==> src/rtl/alu_pkg.sv <==
// Shared ALU definitions: 3-bit opcode encodings and the operand sequencer FSM states.
package alu_pkg;

    localparam int unsigned OP_W = 3;

    localparam logic [OP_W-1:0] OP_PASSA = 3'b000;
    localparam logic [OP_W-1:0] OP_ADD   = 3'b001;
    localparam logic [OP_W-1:0] OP_SUB   = 3'b010;
    localparam logic [OP_W-1:0] OP_AND   = 3'b011;
    localparam logic [OP_W-1:0] OP_OR    = 3'b100;
    localparam logic [OP_W-1:0] OP_INC   = 3'b101;
    localparam logic [OP_W-1:0] OP_DEC   = 3'b110;
    localparam logic [OP_W-1:0] OP_PASSB = 3'b111;

    typedef enum logic [1:0] {
        ST_IDLE = 2'd0,
        ST_EXEC = 2'd1,
        ST_RESP = 2'd2
    } seq_state_e;

endpackage

==> src/rtl/alu_regfile.sv <==
// Operand register file: two combinational read ports, one synchronous write port,
// synchronous active-low clear.
module alu_regfile #(
    parameter  int unsigned WIDTH = 32,
    parameter  int unsigned NREGS = 4,
    localparam int unsigned RW    = $clog2(NREGS)
) (
    input  logic             clk,
    input  logic             rst_n,
    input  logic [RW-1:0]    ra_addr,
    output logic [WIDTH-1:0] ra_data,
    input  logic [RW-1:0]    rb_addr,
    output logic [WIDTH-1:0] rb_data,
    input  logic             we,
    input  logic [RW-1:0]    waddr,
    input  logic [WIDTH-1:0] wdata
);

    logic [WIDTH-1:0] mem_q [NREGS];
    logic [WIDTH-1:0] mem_d [NREGS];

    always_comb begin
        mem_d = mem_q;
        if (we) begin
            mem_d[waddr] = wdata;
        end
    end

    always_ff @(posedge clk) begin
        if (!rst_n) begin
            for (int unsigned i = 0; i < NREGS; i++) begin
                mem_q[i] <= '0;
            end
        end else begin
            mem_q <= mem_d;
        end
    end

    assign ra_data = mem_q[ra_addr];
    assign rb_data = mem_q[rb_addr];

endmodule

==> src/rtl/alu_operand_sequencer.sv <==
// Command front end for the combinational ALU: latches operands from the register
// file, captures the ALU result, writes it back and reports it downstream.
module alu_operand_sequencer
    import alu_pkg::*;
#(
    parameter  int unsigned WIDTH = 32,
    parameter  int unsigned NREGS = 4,
    localparam int unsigned RW    = $clog2(NREGS)
) (
    input  logic             clk,
    input  logic             rst_n,
    input  logic             cmd_valid,
    output logic             cmd_ready,
    input  logic             cmd_load,
    input  logic [2:0]       cmd_op,
    input  logic [RW-1:0]    cmd_srca,
    input  logic [RW-1:0]    cmd_srcb,
    input  logic [RW-1:0]    cmd_dst,
    input  logic [WIDTH-1:0] cmd_imm,
    output logic [WIDTH-1:0] alu_a,
    output logic [WIDTH-1:0] alu_b,
    output logic [2:0]       alu_opcode,
    input  logic [WIDTH-1:0] alu_y,
    output logic             res_valid,
    input  logic             res_ready,
    output logic [WIDTH-1:0] res_data,
    output logic [RW-1:0]    res_dst,
    output logic             res_zero
);

    seq_state_e       state_q, state_d;
    logic [WIDTH-1:0] alu_a_q, alu_a_d;
    logic [WIDTH-1:0] alu_b_q, alu_b_d;
    logic [2:0]       alu_op_q, alu_op_d;
    logic [RW-1:0]    dst_q, dst_d;
    logic [WIDTH-1:0] res_data_q, res_data_d;
    logic [RW-1:0]    res_dst_q, res_dst_d;
    logic             res_valid_q, res_valid_d;

    logic             rf_we;
    logic [RW-1:0]    rf_waddr;
    logic [WIDTH-1:0] rf_wdata;
    logic [WIDTH-1:0] rf_rdata_a;
    logic [WIDTH-1:0] rf_rdata_b;

    alu_regfile #(
        .WIDTH (WIDTH),
        .NREGS (NREGS)
    ) u_regfile (
        .clk     (clk),
        .rst_n   (rst_n),
        .ra_addr (cmd_srca),
        .ra_data (rf_rdata_a),
        .rb_addr (cmd_srcb),
        .rb_data (rf_rdata_b),
        .we      (rf_we),
        .waddr   (rf_waddr),
        .wdata   (rf_wdata)
    );

    // Ready is a pure state decode, held low while reset is asserted.
    assign cmd_ready = rst_n && (state_q == ST_IDLE);

    always_comb begin
        state_d    = state_q;
        alu_a_d    = alu_a_q;
        alu_b_d    = alu_b_q;
        alu_op_d   = alu_op_q;
        dst_d      = dst_q;
        res_data_d = res_data_q;
        res_dst_d  = res_dst_q;
        rf_we      = 1'b0;
        rf_waddr   = dst_q;
        rf_wdata   = alu_y;

        case (state_q)
            ST_IDLE: begin
                if (cmd_valid && cmd_ready) begin
                    if (cmd_load) begin
                        rf_we      = 1'b1;
                        rf_waddr   = cmd_dst;
                        rf_wdata   = cmd_imm;
                        res_data_d = cmd_imm;
                        res_dst_d  = cmd_dst;
                        state_d    = ST_RESP;
                    end else begin
                        alu_a_d  = rf_rdata_a;
                        alu_b_d  = rf_rdata_b;
                        alu_op_d = cmd_op;
                        dst_d    = cmd_dst;
                        state_d  = ST_EXEC;
                    end
                end
            end
            ST_EXEC: begin
                rf_we      = 1'b1;
                res_data_d = alu_y;
                res_dst_d  = dst_q;
                state_d    = ST_RESP;
            end
            ST_RESP: begin
                if (res_ready) begin
                    state_d = ST_IDLE;
                end
            end
            default: begin
                state_d = ST_IDLE;
            end
        endcase

        res_valid_d = (state_d == ST_RESP);
    end

    always_ff @(posedge clk) begin
        if (!rst_n) begin
            state_q     <= ST_IDLE;
            alu_a_q     <= '0;
            alu_b_q     <= '0;
            alu_op_q    <= '0;
            dst_q       <= '0;
            res_data_q  <= '0;
            res_dst_q   <= '0;
            res_valid_q <= 1'b0;
        end else begin
            state_q     <= state_d;
            alu_a_q     <= alu_a_d;
            alu_b_q     <= alu_b_d;
            alu_op_q    <= alu_op_d;
            dst_q       <= dst_d;
            res_data_q  <= res_data_d;
            res_dst_q   <= res_dst_d;
            res_valid_q <= res_valid_d;
        end
    end

    assign alu_a      = alu_a_q;
    assign alu_b      = alu_b_q;
    assign alu_opcode = alu_op_q;
    assign res_data   = res_data_q;
    assign res_dst    = res_dst_q;
    assign res_valid  = res_valid_q;
    assign res_zero   = (res_data_q == '0);

endmodule

==> config.mk <==
export PLATFORM = asap7
export DESIGN_NAME = alu_operand_sequencer
export DESIGN_NICKNAME = d
export VERILOG_FILES = /design/src/rtl/alu_pkg.sv /design/src/rtl/alu_regfile.sv /design/src/rtl/alu_operand_sequencer.sv
export SDC_FILE = /design/constraint.sdc
export NUM_CORES = 1
export LEC_CHECK = 0
export BUFFER_PORTS_ARGS = -buffer_cell BUFx2_ASAP7_75t_R
export CORE_MARGIN = 2.5
export CORE_UTILIZATION = 53
export CORNER = TC
export DETAILED_ROUTE_END_ITERATION = 6
export PLACE_DENSITY = 0.78
export SLEW_MARGIN = 20
export SYNTH_ARGS = -nofsm -noshare
export SYNTH_HDL_FRONTEND = slang
export SYNTH_HIERARCHICAL = 1
export SYNTH_MINIMUM_KEEP_SIZE = 0
export SYNTH_SLANG_ARGS = --single-unit
export TNS_END_PERCENT = 30
==> constraint.sdc <==
# times in ps, capacitances in fF
create_clock -name clk -period 334 [get_ports clk]
set_clock_uncertainty 5 [all_clocks]
set_input_delay 66.8 -clock clk [delete_from_list [all_inputs] [get_ports clk]]
set_output_delay 66.8 -clock clk [all_outputs]
set_load 2 [all_outputs]
=== Word-level counts from Yosys, hierarchy flattened ===
Cells that the tools add are included.
W data, S select, Z words.

* Register bits: 234

* $lt $le $gt $ge: 4
* Equal/unequal tests: 5
* Multiplexer cells: 28
* Bitwise operators: 4
* Reductions and logical operators: 8

{| class="wikitable"
|+ Operator list
! cell !! count
|-
| $mux W32 || 10
|-
| $bmux W32 S2 || 2
|-
| $bwmux W128 || 1
|-
| $demux W32 S2 || 1
|-
| $pmux W32 S2 || 1
|-
| $logic_not A32 Y1 || 1
|-
| $mux W2 || 8
|-
| $ge A3 B3 Y1 const B || 3
|-
| $not A2 Y3 || 3
|-
| $pmux W2 S3 || 1
|-
| $reduce_and A3 Y1 || 2
|-
| $eq A2 B2 Y1 const B || 2
|-
| $pmux W2 S2 || 1
|-
| $logic_and A1 B1 Y1 || 3
|-
| $lt A3 B1 Y1 const B || 1
|-
| $eq A2 B1 Y1 const B || 1
|-
| $logic_not A2 Y1 || 1
|-
| $mux W1 || 2
|-
| $ne A2 B1 Y1 const B || 1
|-
| $ne A2 B2 Y1 const B || 1
|-
| $pmux W1 S2 || 1
|-
| $reduce_bool A2 Y1 || 1
|-
| $not A1 Y1 || 1
|}

=== Depth between registers and ports, before layout ===
Gate-level depths: netlist of the first run.

* Depth in word-level cells: 11
* Mapped depth: 10
* Mapped depth without buffers: 6

=== Modules after synthesis ===
The synthesis of the first run kept the hierarchy.

{| class="wikitable"
|+ Modules (own cells, without submodules)
! module !! instances !! cells an instance !! area each (um^2)
|-
| alu_regfile || 1 || 939 || 110.021
|-
| alu_operand_sequencer || 1 || 566 || 78.309
|}

=== Least setup slack after synthesis of the first run ===
No wires, ideal clock.

* Path type: input port to flip-flop
* From: input cmd_valid
* To: register u_regfile/mem_q[107] (netlist name)
* Data arrival time: 334.2 ps
* Required time: 308.9 ps
* Setup slack: -25.4 ps
* Stages on the path: 10
* Path buffers: 4
* Cell sequence: AND4x1 -> BUFx6f -> BUFx12f -> BUFx3 -> AND3x1 -> AOI21x1 -> INVx1 -> AND3x1 -> BUFx3 -> OA211x2

* Word-level cells in the longest chain between the ends: 9
* Elaborated cells on any way between the ends: 14
* Classes of those cells: 2 x order compare; 9 x mux; 1 x bitwise; 2 x reduce/logical

{| class="wikitable"
|+ Ends and longest elaborated chain
! element !! line !! text
|-
| start: declaration || alu_operand_sequencer.sv:12 || <nowiki>input logic cmd_valid,</nowiki>
|-
| $logic_and A1 B1 Y1 * || alu_operand_sequencer.sv:78 || <nowiki>if (cmd_valid && cmd_ready) begin</nowiki>
|-
| $mux W2 * || alu_operand_sequencer.sv:78 ||
|-
| $mux W2 * || alu_operand_sequencer.sv:76 || <nowiki>case (state_q)</nowiki>
|-
| via rf_waddr[0] || alu_operand_sequencer.sv:41 || <nowiki>logic [RW-1:0] rf_waddr;</nowiki>
|-
| $not A2 Y3 (implied by the code) * || alu_regfile.sv:25 || <nowiki>mem_d[waddr] = wdata;</nowiki>
|-
| $ge A3 B3 Y1 (implied by the code) or $lt A3 B1 Y1 (tied branches) || alu_regfile.sv:25 ||
|-
| $logic_and A1 B1 Y1 (implied by the code) || alu_regfile.sv:25 ||
|-
| $mux W32 (implied by the code) || alu_regfile.sv:25 ||
|-
| $demux W32 S2 * || alu_regfile.sv:25 ||
|-
| $bwmux W128 * || alu_regfile.sv:25 ||
|-
| end signal: assignment || alu_regfile.sv:35 || <nowiki>mem_q <= mem_d;</nowiki>
|-
| end: declaration || alu_regfile.sv:19 || <nowiki>logic [WIDTH-1:0] mem_q [NREGS];</nowiki>
|}

Mark *: on every way through the listed nets, which the timed path passes. The rest lies on a longest branch.
A chain may end at the register's enable or synchronous reset.

=== Worst setup path after layout of the first run ===
* From: register res_data_q[23] (netlist: res_data[23])
* To: output res_zero

* Word-level cells in the longest chain between the ends: 1

{| class="wikitable"
|+ Ends and longest elaborated chain
! element !! line !! text
|-
| start: declaration || alu_operand_sequencer.sv:36 || <nowiki>logic [WIDTH-1:0] res_data_q, res_data_d;</nowiki>
|-
| start signal: assignment || alu_operand_sequencer.sv:130 || <nowiki>res_data_q <= res_data_d;</nowiki>
|-
| $logic_not A32 Y1 || alu_operand_sequencer.sv:142 || <nowiki>assign res_zero = (res_data_q == '0);</nowiki>
|-
| end: declaration || alu_operand_sequencer.sv:28 || <nowiki>output logic res_zero</nowiki>
|}

No other way between the ends.

==> results.cfg, run 1 <==
[routing]
ant_nets = 0
drc = 0
dr_total_vias = 15100
firstDrtPassIters = 4
wl_m3_um = 2110
wl_per_cell_um = 2.75
first_iter_violations = 543
wl_m4_um = 871
drt_wl_total_um = 5070
routed_via_density = 8.17
wl_m2_um = 1940

[logic_synthesis]
synth_warnings = 33
syn-num-nets = 1583
synth.area.top_cells = DFFHQNx1 36%, OA211x2 16%, AO21x1 11%
avgSynthCellArea_um2 = 0.125
synthCells = 1505
synth.yosys.seq_area_share = 0.361
ys_ff_latch = 233
synth.distinct_cells = 30
syn-cell-area_um2 = 188
synth.largest_area_cell = DFFHQNx1
synthDominantCellAreaShare = 0.361

[pwr]
switchingPower_mw = 0.535
p_comb_frac = 0.205
switching_share = 0.271
power_density_nw_per_um2 = 9280
p_clk_frac = 0.333
irDropWorstVdd_v = 0.00322
seq_power_share = 0.462
internal_power_mw = 1.44
p_leak_nw = 208

[sta]
max_freq_mhz = 2780
fin_crit_sh = 1.08
setup_viol = 1
slew_viol_final = 0
rsz0062_at_grt = true
hold_viol_final = 0
holdWs_ps = 7.07
max_slew_margin = 0.617
setup_slack_ps = -25.9
finalCriticalPeriod_ps = 360
max_slew.worst_pin.slew_ps = 122
timing.setup.tns_ps = -25.9

[cts]
clk_path_buf_depth = 3
clkLatencyLatePin_ps = 104
clk_pin_slew_ps = 16
numCtsBuffers = 28
numClockSinks = 233
cts_root_buf = BUFx4
cts_tree = built
htree_levels = 1

[placed_design]
numPortBuffers = 181
gp_congestion = 0.562
post-place-cells = 1737
hpwl_um = 3410

[critical_path]
crit_type = flip-flop to output port
worstPathRequired_ps = 262
cp.arrival_ps = 288
crit_fanout = 2
r2r_slack_ps = 4
critPathCaptureType = output port
critPathLaunchType = flip-flop

[grt]
grt_max_degree = 235
m2_usage = 0.243
grt_use_total = 0.0999
grt_overflow = 0
grt_most_used_layer = M2
grt_use_m3 = 0.170
grt.m4_usage = 0.0589
grt_pass1_vias = 12700
grt_pass1_wl_um = 7300

[outcome]
violations = setup timing
status = complete, but fails checks

[finish]
n_antenna_cell = 0
layout-drive-gt1-share = 0.410
final_common_cell = OA211x2
final_cells = 1843
final_util = 0.607
layout_common_cells = 259 x OA211x2, 239 x INVx1, 232 x DFFHQNx1, 230 x BUFx2, 229 x AO21x1
area_growth_pct = 12.9
fin_nets = 1765

[floorplanning]
start_util = 0.538
die_w_um = 23.9
core_um2 = 350
io_pins = 182
dieArea_um2 = 569
die_y_um = 23.9
num_rows = 69

[min_path]
hold_path_class = input pin to flip-flop

[run]
maxCapViolCount = 0
## cell usage after synthesis
cell type	number
OAI21x1	1
NOR2x1	64
AO21x1	229
AND3x1	39
OA221x2	34
OA31x2	34
AND2x2	1
OA21x2	2
BUFx4f	14
DFFHQNx1	233
BUFx3	29
NAND2x1	98
NAND3x2	1
BUFx2	85
OR3x1	32
BUFx6f	25
NAND2x2	3
INVx1	240
AND4x1	6
OR4x2	2
INVx2	1
BUFx12f	1
AND3x4	1
AND5x1	4
OR4x1	62
INVx4	1
OA211x2	259
AOI21x1	2
INVx6	1
NOR2x2	1
## kinds of logic (layout without fill, tap and decap cells)
kind of cell	Yosys count	after routing	synth area share
AND/OR/NAND/NOR	314	314	0.155
AO/OA/AOI/OAI	561	561	0.351
buffers and inverters	397	597	0.133
flip-flops	233	233	0.361
## flip-flops by register name, indices dropped and copies added (netlist names)
| name | flops |
|---|---|
| u_regfile/mem_q | 128 |
| alu_a | 32 |
| alu_b | 32 |
| res_data | 32 |
| alu_opcode | 3 |
| dst_q | 2 |
| res_dst | 2 |
| res_valid | 1 |
| state_q | 1 |
## what timing repair did
| action | in CTS | in global routing |
|---|---|---|
| setup buffers | 1 | 7 |
| setup endpoints to repair | 3 | 101 |
| gates resized for setup | 9 | 6 |
| hold buffers | 38 | 8 |
| endpoints found under the hold margin | 40 | 8 |
| pin swaps | 7 | 7 |
| gates cloned | 0 | 2 |
## per-stage QoR
step | cell area [um2] | setup WS [ps] | total power, mW
4_1_cts | 210 | -28.4 | 1.96
3_5_place_dp | 200 | -28.3 | 1.32
2_1_floorplan | 189 | -15.9 | 1.24
3_3_place_gp | 200 | -21.5 | 1.32
6_report | 213 | -25.9 | 1.97
5_1_grt | 213 | -39.0 | 2.02
## routing by layer
| layer | up-vias | part of all wire |
|---|---|---|
| M7 | - | 0 |
| M6 | 2 | 0.00020 |
| M5 | 4 | 0.029 |
| M4 | 126 | 0.17 |
| M3 | 1220 | 0.42 |
| M2 | 8063 | 0.38 |
| M1 | 5645 | - |
## power groups by stage
stage          Clock (mW)  Sequential [mW]  Combinational, mW
6_report            0.658            0.911              0.405
5_1_grt             0.686            0.911              0.421
4_1_cts             0.657            0.911              0.394
3_5_place_dp            0            0.938              0.384
3_3_place_gp            0            0.937              0.380
2_1_floorplan           0            0.935              0.309
## path summary, 6_finish.rpt
path                                              to  cells past startpoint            startpoint
worst max-delay path                        res_zero                      4          res_data[23]
worst min-delay path                     res_data[9]                      3              alu_y[9]
worst max register to register   u_regfile/mem_q[35]                      7            state_q[0]
worst min register to register  u_regfile/mem_q[116]                      3  u_regfile/mem_q[116]
## critical path: stages, from the launching register on
cell and delay, ps:
DFFHQNx1 56, AND4x1 34, AND5x1 43, AND4x1 32, BUFx3 21
## area by class of cell
type                            count  area [um2]
Sequential cell                   233        68.0
Clock buffer                       48        6.72
Inverter                          243        10.8
Timing Repair Buffer              306        27.7
Multi-Input combinational cell    875        95.5
Tap cell                          138        4.02
Fill cell                        1765         137
Note: power is estimated with default switching activity, not from simulation.
==> run 2: changes to the inputs <==
--- a/config.mk
+++ b/config.mk
@@ -10,7 +10,7 @@
 export CORE_UTILIZATION = 53
 export CORNER = TC
 export DETAILED_ROUTE_END_ITERATION = 6
-export PLACE_DENSITY = 0.78
+export PLACE_DENSITY = 0.8
 export SLEW_MARGIN = 20
 export SYNTH_ARGS = -nofsm -noshare
 export SYNTH_HDL_FRONTEND = slang
==> results.cfg, run 2 (same netlist as run 1, synthesis figures left out) <==
[outcome]
status = complete, but fails checks
violations = setup timing

[sta]
slew_viol_final = 0
finalCriticalPeriod_ps = 360
setup_viol = 1
fin_crit_sh = 1.08
max_slew.worst_pin.slew_ps = 270
setup_slack_ps = -26.2
rsz0062_at_grt = true
max_slew_margin = 0.156
max_freq_mhz = 2780
timing.setup.tns_ps = -26.2
hold_viol_final = 0
holdWs_ps = 8.24

[pwr]
p_leak_nw = 203
irDropWorstVdd_v = 0.00263
p_clk_frac = 0.335
internal_power_mw = 1.44
power_density_nw_per_um2 = 9350
finalPower_mw = 1.97
switching_share = 0.271
switchingPower_mw = 0.533
p_comb_frac = 0.203
seq_power_share = 0.462

[routing]
wl_per_cell_um = 2.61
drt_wl_total_um = 4800
routed_via_density = 8.10
firstDrtPassIters = 4
dr_total_vias = 14900
first_iter_violations = 574
ant_nets = 0
drc = 0

[run]
maxCapViolCount = 0

[placed_design]
placed_area_um2 = 200
hpwl_um = 3320
gp_congestion = 0.547
post-place-cells = 1745
pre_cts_slack_ps = -16.8
numPortBuffers = 181

[finish]
top_register = u_regfile/mem_q
area_growth_pct = 11.9
largest_reg_flops = 128
layout_common_cells = 259 x OA211x2, 239 x INVx1, 232 x DFFHQNx1, 229 x AO21x1, 224 x BUFx2
fin_nets = 1759
design_area_um2 = 211
final_common_cell = OA211x2
final_util = 0.602
fillers = 1786
final_cells = 1837
n_antenna_cell = 0
layout-drive-gt1-share = 0.408

[critical_path]
crit_fanout = 2
cp.arrival_ps = 288
r2r-start = state_q[0]
critPathCaptureType = output port
critPathLaunchType = flip-flop
reg2reg_depth = 6
worstPathRequired_ps = 262
reg2reg_to = u_regfile/mem_q[101]
r2r_slack_ps = 4
crit_type = flip-flop to output port

[floorplanning]
die_y_um = 23.9
die_w_um = 23.9
io_pins = 182
dieArea_um2 = 569
num_rows = 69
start_util = 0.538
core_um2 = 350

[min_path]
hold_path_depth = 3
min_to = res_data[1]
worstHoldStart = alu_y[1]
hold_path_class = input pin to flip-flop

[cts]
numClockSinks = 233
cts_root_buf = BUFx4
cts_tree = built
numCtsBuffers = 29
clk_path_buf_depth = 3
clk_pin_slew_ps = 16
htree_levels = 1
clkLatencyLatePin_ps = 102

[grt]
grt_max_degree = 235
grt_overflow = 0
grt_use_total = 0.0963
grt_pass1_vias = 13100
grt_pass1_wl_um = 7130
-- run 2: cell types whose count changed in the layout (fill, tap and decap cells not counted), sizes merged --
cell / delta
BUF: -9
INV: +3
-- run 2: final cells by class --
| cell class | instances | area [um2] | share of cell area |
|---|---|---|---|
| clock inverters | 3 | 0.219 | 0.00104 |
| well taps | 138 | 4.02 | 0.0191 |
| clock buffers | 46 | 6.62 | 0.0314 |
| repair buffers | 299 | 25.7 | 0.122 |
| flip-flops and latches | 233 | 68.0 | 0.322 |
| inverters | 243 | 10.8 | 0.0512 |
| multi-input cells | 875 | 95.5 | 0.453 |
-- run 2: worst max path at each step --
stage                             from             endpoint  slack (ps)  cells after the start
final                     res_data[15]             res_zero         -26                      4
after global routing      res_data[29]             res_zero         -36                      4
after CTS                 res_data[13]             res_zero         -30                      4
after detailed placement         rst_n            alu_b[22]         -17                      6
after global placement           rst_n            alu_b[22]         -14                      6
after floorplan              cmd_valid  u_regfile/mem_q[32]         -16                     10
-- run 2: metal layers --
| metal | global-route usage | wire [um] |
|---|---|---|
| M4 | 0.0455 | 755 |
| M2 | 0.229 | 1840 |
| M5 | 0.0179 | 140 |
| M6 | 0 | 0 |
| M7 | 0 | 0 |
| M3 | 0.179 | 2070 |
-- run 2: repair_timing --
action / in CTS / in global routing
pin swaps: 6 / 1
hold endpoints to repair: 40 / 3
hold buffers: 38 / 3
gates resized for setup: 5 / 6
setup buffers: 1 / 1
setup endpoints to repair: 3 / 119
-- run 2: power by group through the flow --
stage,Sequential (mW),Clock [mW],Combinational [mW]
2_1_floorplan,0.935,0,0.309
4_1_cts,0.911,0.663,0.395
6_report,0.911,0.660,0.400
3_3_place_gp,0.937,0,0.381
3_5_place_dp,0.938,0,0.385
5_1_grt,0.912,0.693,0.416
-- run 2: worst max-delay path, stage by stage (launching register included) --
cell and delay, ps:
DFFHQNx1 60, AND4x1 35, AND5x1 42, AND4x1 31, BUFx3 20
==> run 3: changes to the inputs <==
--- a/config.mk
+++ b/config.mk
@@ -5,12 +5,12 @@
 export SDC_FILE = /design/constraint.sdc
 export NUM_CORES = 1
 export LEC_CHECK = 0
-export BUFFER_PORTS_ARGS = -buffer_cell BUFx2_ASAP7_75t_R
 export CORE_MARGIN = 2.5
-export CORE_UTILIZATION = 53
+export CORE_UTILIZATION = 58
 export CORNER = TC
 export DETAILED_ROUTE_END_ITERATION = 6
-export PLACE_DENSITY = 0.8
+export DONT_BUFFER_PORTS = 1
+export PLACE_DENSITY = 0.81
 export SLEW_MARGIN = 20
 export SYNTH_ARGS = -nofsm -noshare
 export SYNTH_HDL_FRONTEND = slang
==> results.cfg, run 3 (same netlist as run 1, synthesis figures left out) <==
[outcome]
status = complete, but fails checks
violations = setup timing

[routing]
wl_m2_um = 1750
wl_m3_um = 2130
drc = 0
routed_via_density = 8.62
wl_per_cell_um = 2.93
wl_m4_um = 929
drt_wl_total_um = 4960
firstDrtPassIters = 5
ant_nets = 0
first_iter_violations = 490
dr_total_vias = 14600

[floorplanning]
core_um2 = 315
start_util = 0.599
num_rows = 65
io_pins = 182
die_w_um = 23.0
die_y_um = 23.0
dieArea_um2 = 530

[cts]
cts_root_buf = BUFx4
clk_path_buf_depth = 3
numClockSinks = 233
htree_levels = 1
cts_tree = built
numCtsBuffers = 29
clk_pin_slew_ps = 17
clkLatencyLatePin_ps = 103

[sta]
rsz0062_at_grt = true
fin_crit_sh = 1.06
holdWs_ps = 3.54
setup_viol = 1
max_freq_mhz = 2830
setup_slack_ps = -19.5
hold_viol_final = 0
finalCriticalPeriod_ps = 354
max_slew.worst_pin.slew_ps = 205
slew_viol_final = 0
max_slew_margin = 0.359
timing.setup.tns_ps = -19.5

[placed_design]
pre_cts_slack_ps = -23.0
post-place-cells = 1534
placed_area_um2 = 184
gp_congestion = 0.562
hpwl_um = 3170
numPortBuffers = 0

[grt]
grt_pass1_vias = 12400
grt_overflow = 0
grt_pass1_wl_um = 7230
grt_use_total = 0.105
grt_max_degree = 237

[pwr]
power_density_nw_per_um2 = 9810
finalPower_mw = 1.96
irDropWorstVdd_v = 0.00277
seq_power_share = 0.464
switching_share = 0.262
switchingPower_mw = 0.514
p_leak_nw = 191
p_comb_frac = 0.174
p_clk_frac = 0.362
internal_power_mw = 1.45

[finish]
fillers = 1504
final_common_cell = OA211x2
design_area_um2 = 200
fin_nets = 1616
n_antenna_cell = 0
area_growth_pct = 6.33
final_cells = 1691
layout_common_cells = 259 x OA211x2, 239 x INVx1, 232 x DFFHQNx1, 229 x AO21x1, 105 x BUFx2
top_register = u_regfile/mem_q
layout-drive-gt1-share = 0.356
final_util = 0.636
largest_reg_flops = 128

[critical_path]
r2r-start = state_q[0]
critPathLaunchType = flip-flop
worstPathRequired_ps = 262
crit_fanout = 2
crit_type = flip-flop to output port
critPathCaptureType = output port
reg2reg_to = u_regfile/mem_q[4]
cp.arrival_ps = 282
r2r_slack_ps = 5
reg2reg_depth = 8

[min_path]
hold_path_depth = 2
hold_path_class = input pin to flip-flop
worstHoldStart = alu_y[10]
min_to = u_regfile/mem_q[10]

[run]
maxCapViolCount = 0
## run 3: repair_timing
item	CTS	global route
endpoints found under the hold margin	61	10
setup endpoints to repair	3	35
cloned	0	0
pin swaps	7	3
setup buffers	5	4
gates resized for setup	5	5
hold buffers	83	10
## run 3: worst max-delay path by stage
stage | from | slack [ps] | depth (start not counted) | to
3_5_place_dp | rst_n | -23 | 7 | u_regfile/mem_q[63]
6_report | res_data[28] | -20 | 3 | res_zero
3_3_place_gp | rst_n | -18 | 7 | u_regfile/mem_q[63]
4_1_cts | res_data[28] | -19 | 3 | res_zero
5_1_grt | res_data[13] | -27 | 3 | res_zero
2_1_floorplan | cmd_valid | -16 | 10 | u_regfile/mem_q[32]
## run 3: metal layers
layer,GRT usage,vias to the layer above,part of all wire
M1,-,5351,-
M2,0.243,7757,0.35
M3,0.191,1339,0.43
M4,0.0621,132,0.19
M5,0.0181,0,0.028
M6,0,0,0
M7,0,-,0
## run 3: power groups by stage
stage / clock [mW] / combinational (mW) / sequential, mW
3_3_place_gp: 0 / 0.293 / 0.937
3_5_place_dp: 0 / 0.297 / 0.938
6_report: 0.712 / 0.342 / 0.911
4_1_cts: 0.708 / 0.322 / 0.911
5_1_grt: 0.740 / 0.356 / 0.911
2_1_floorplan: 0 / 0.309 / 0.935
## run 3: cell type report
class                      count  area (um2)  area share
multi-input combinational    875        95.5       0.477
clock inverter                 3       0.292     0.00146
clock buffer                  51        7.25      0.0362
tap                          130        3.79      0.0189
inverter                     243        10.8      0.0539
timing repair buffer         156        14.7      0.0733
sequential                   233        68.0       0.339
## run 3: critical path, cell delays in order, from the launching register on
cell and delay (ps):
DFFHQNx1 56, AND4x1 34, AND5x1 43, AND4x2 45
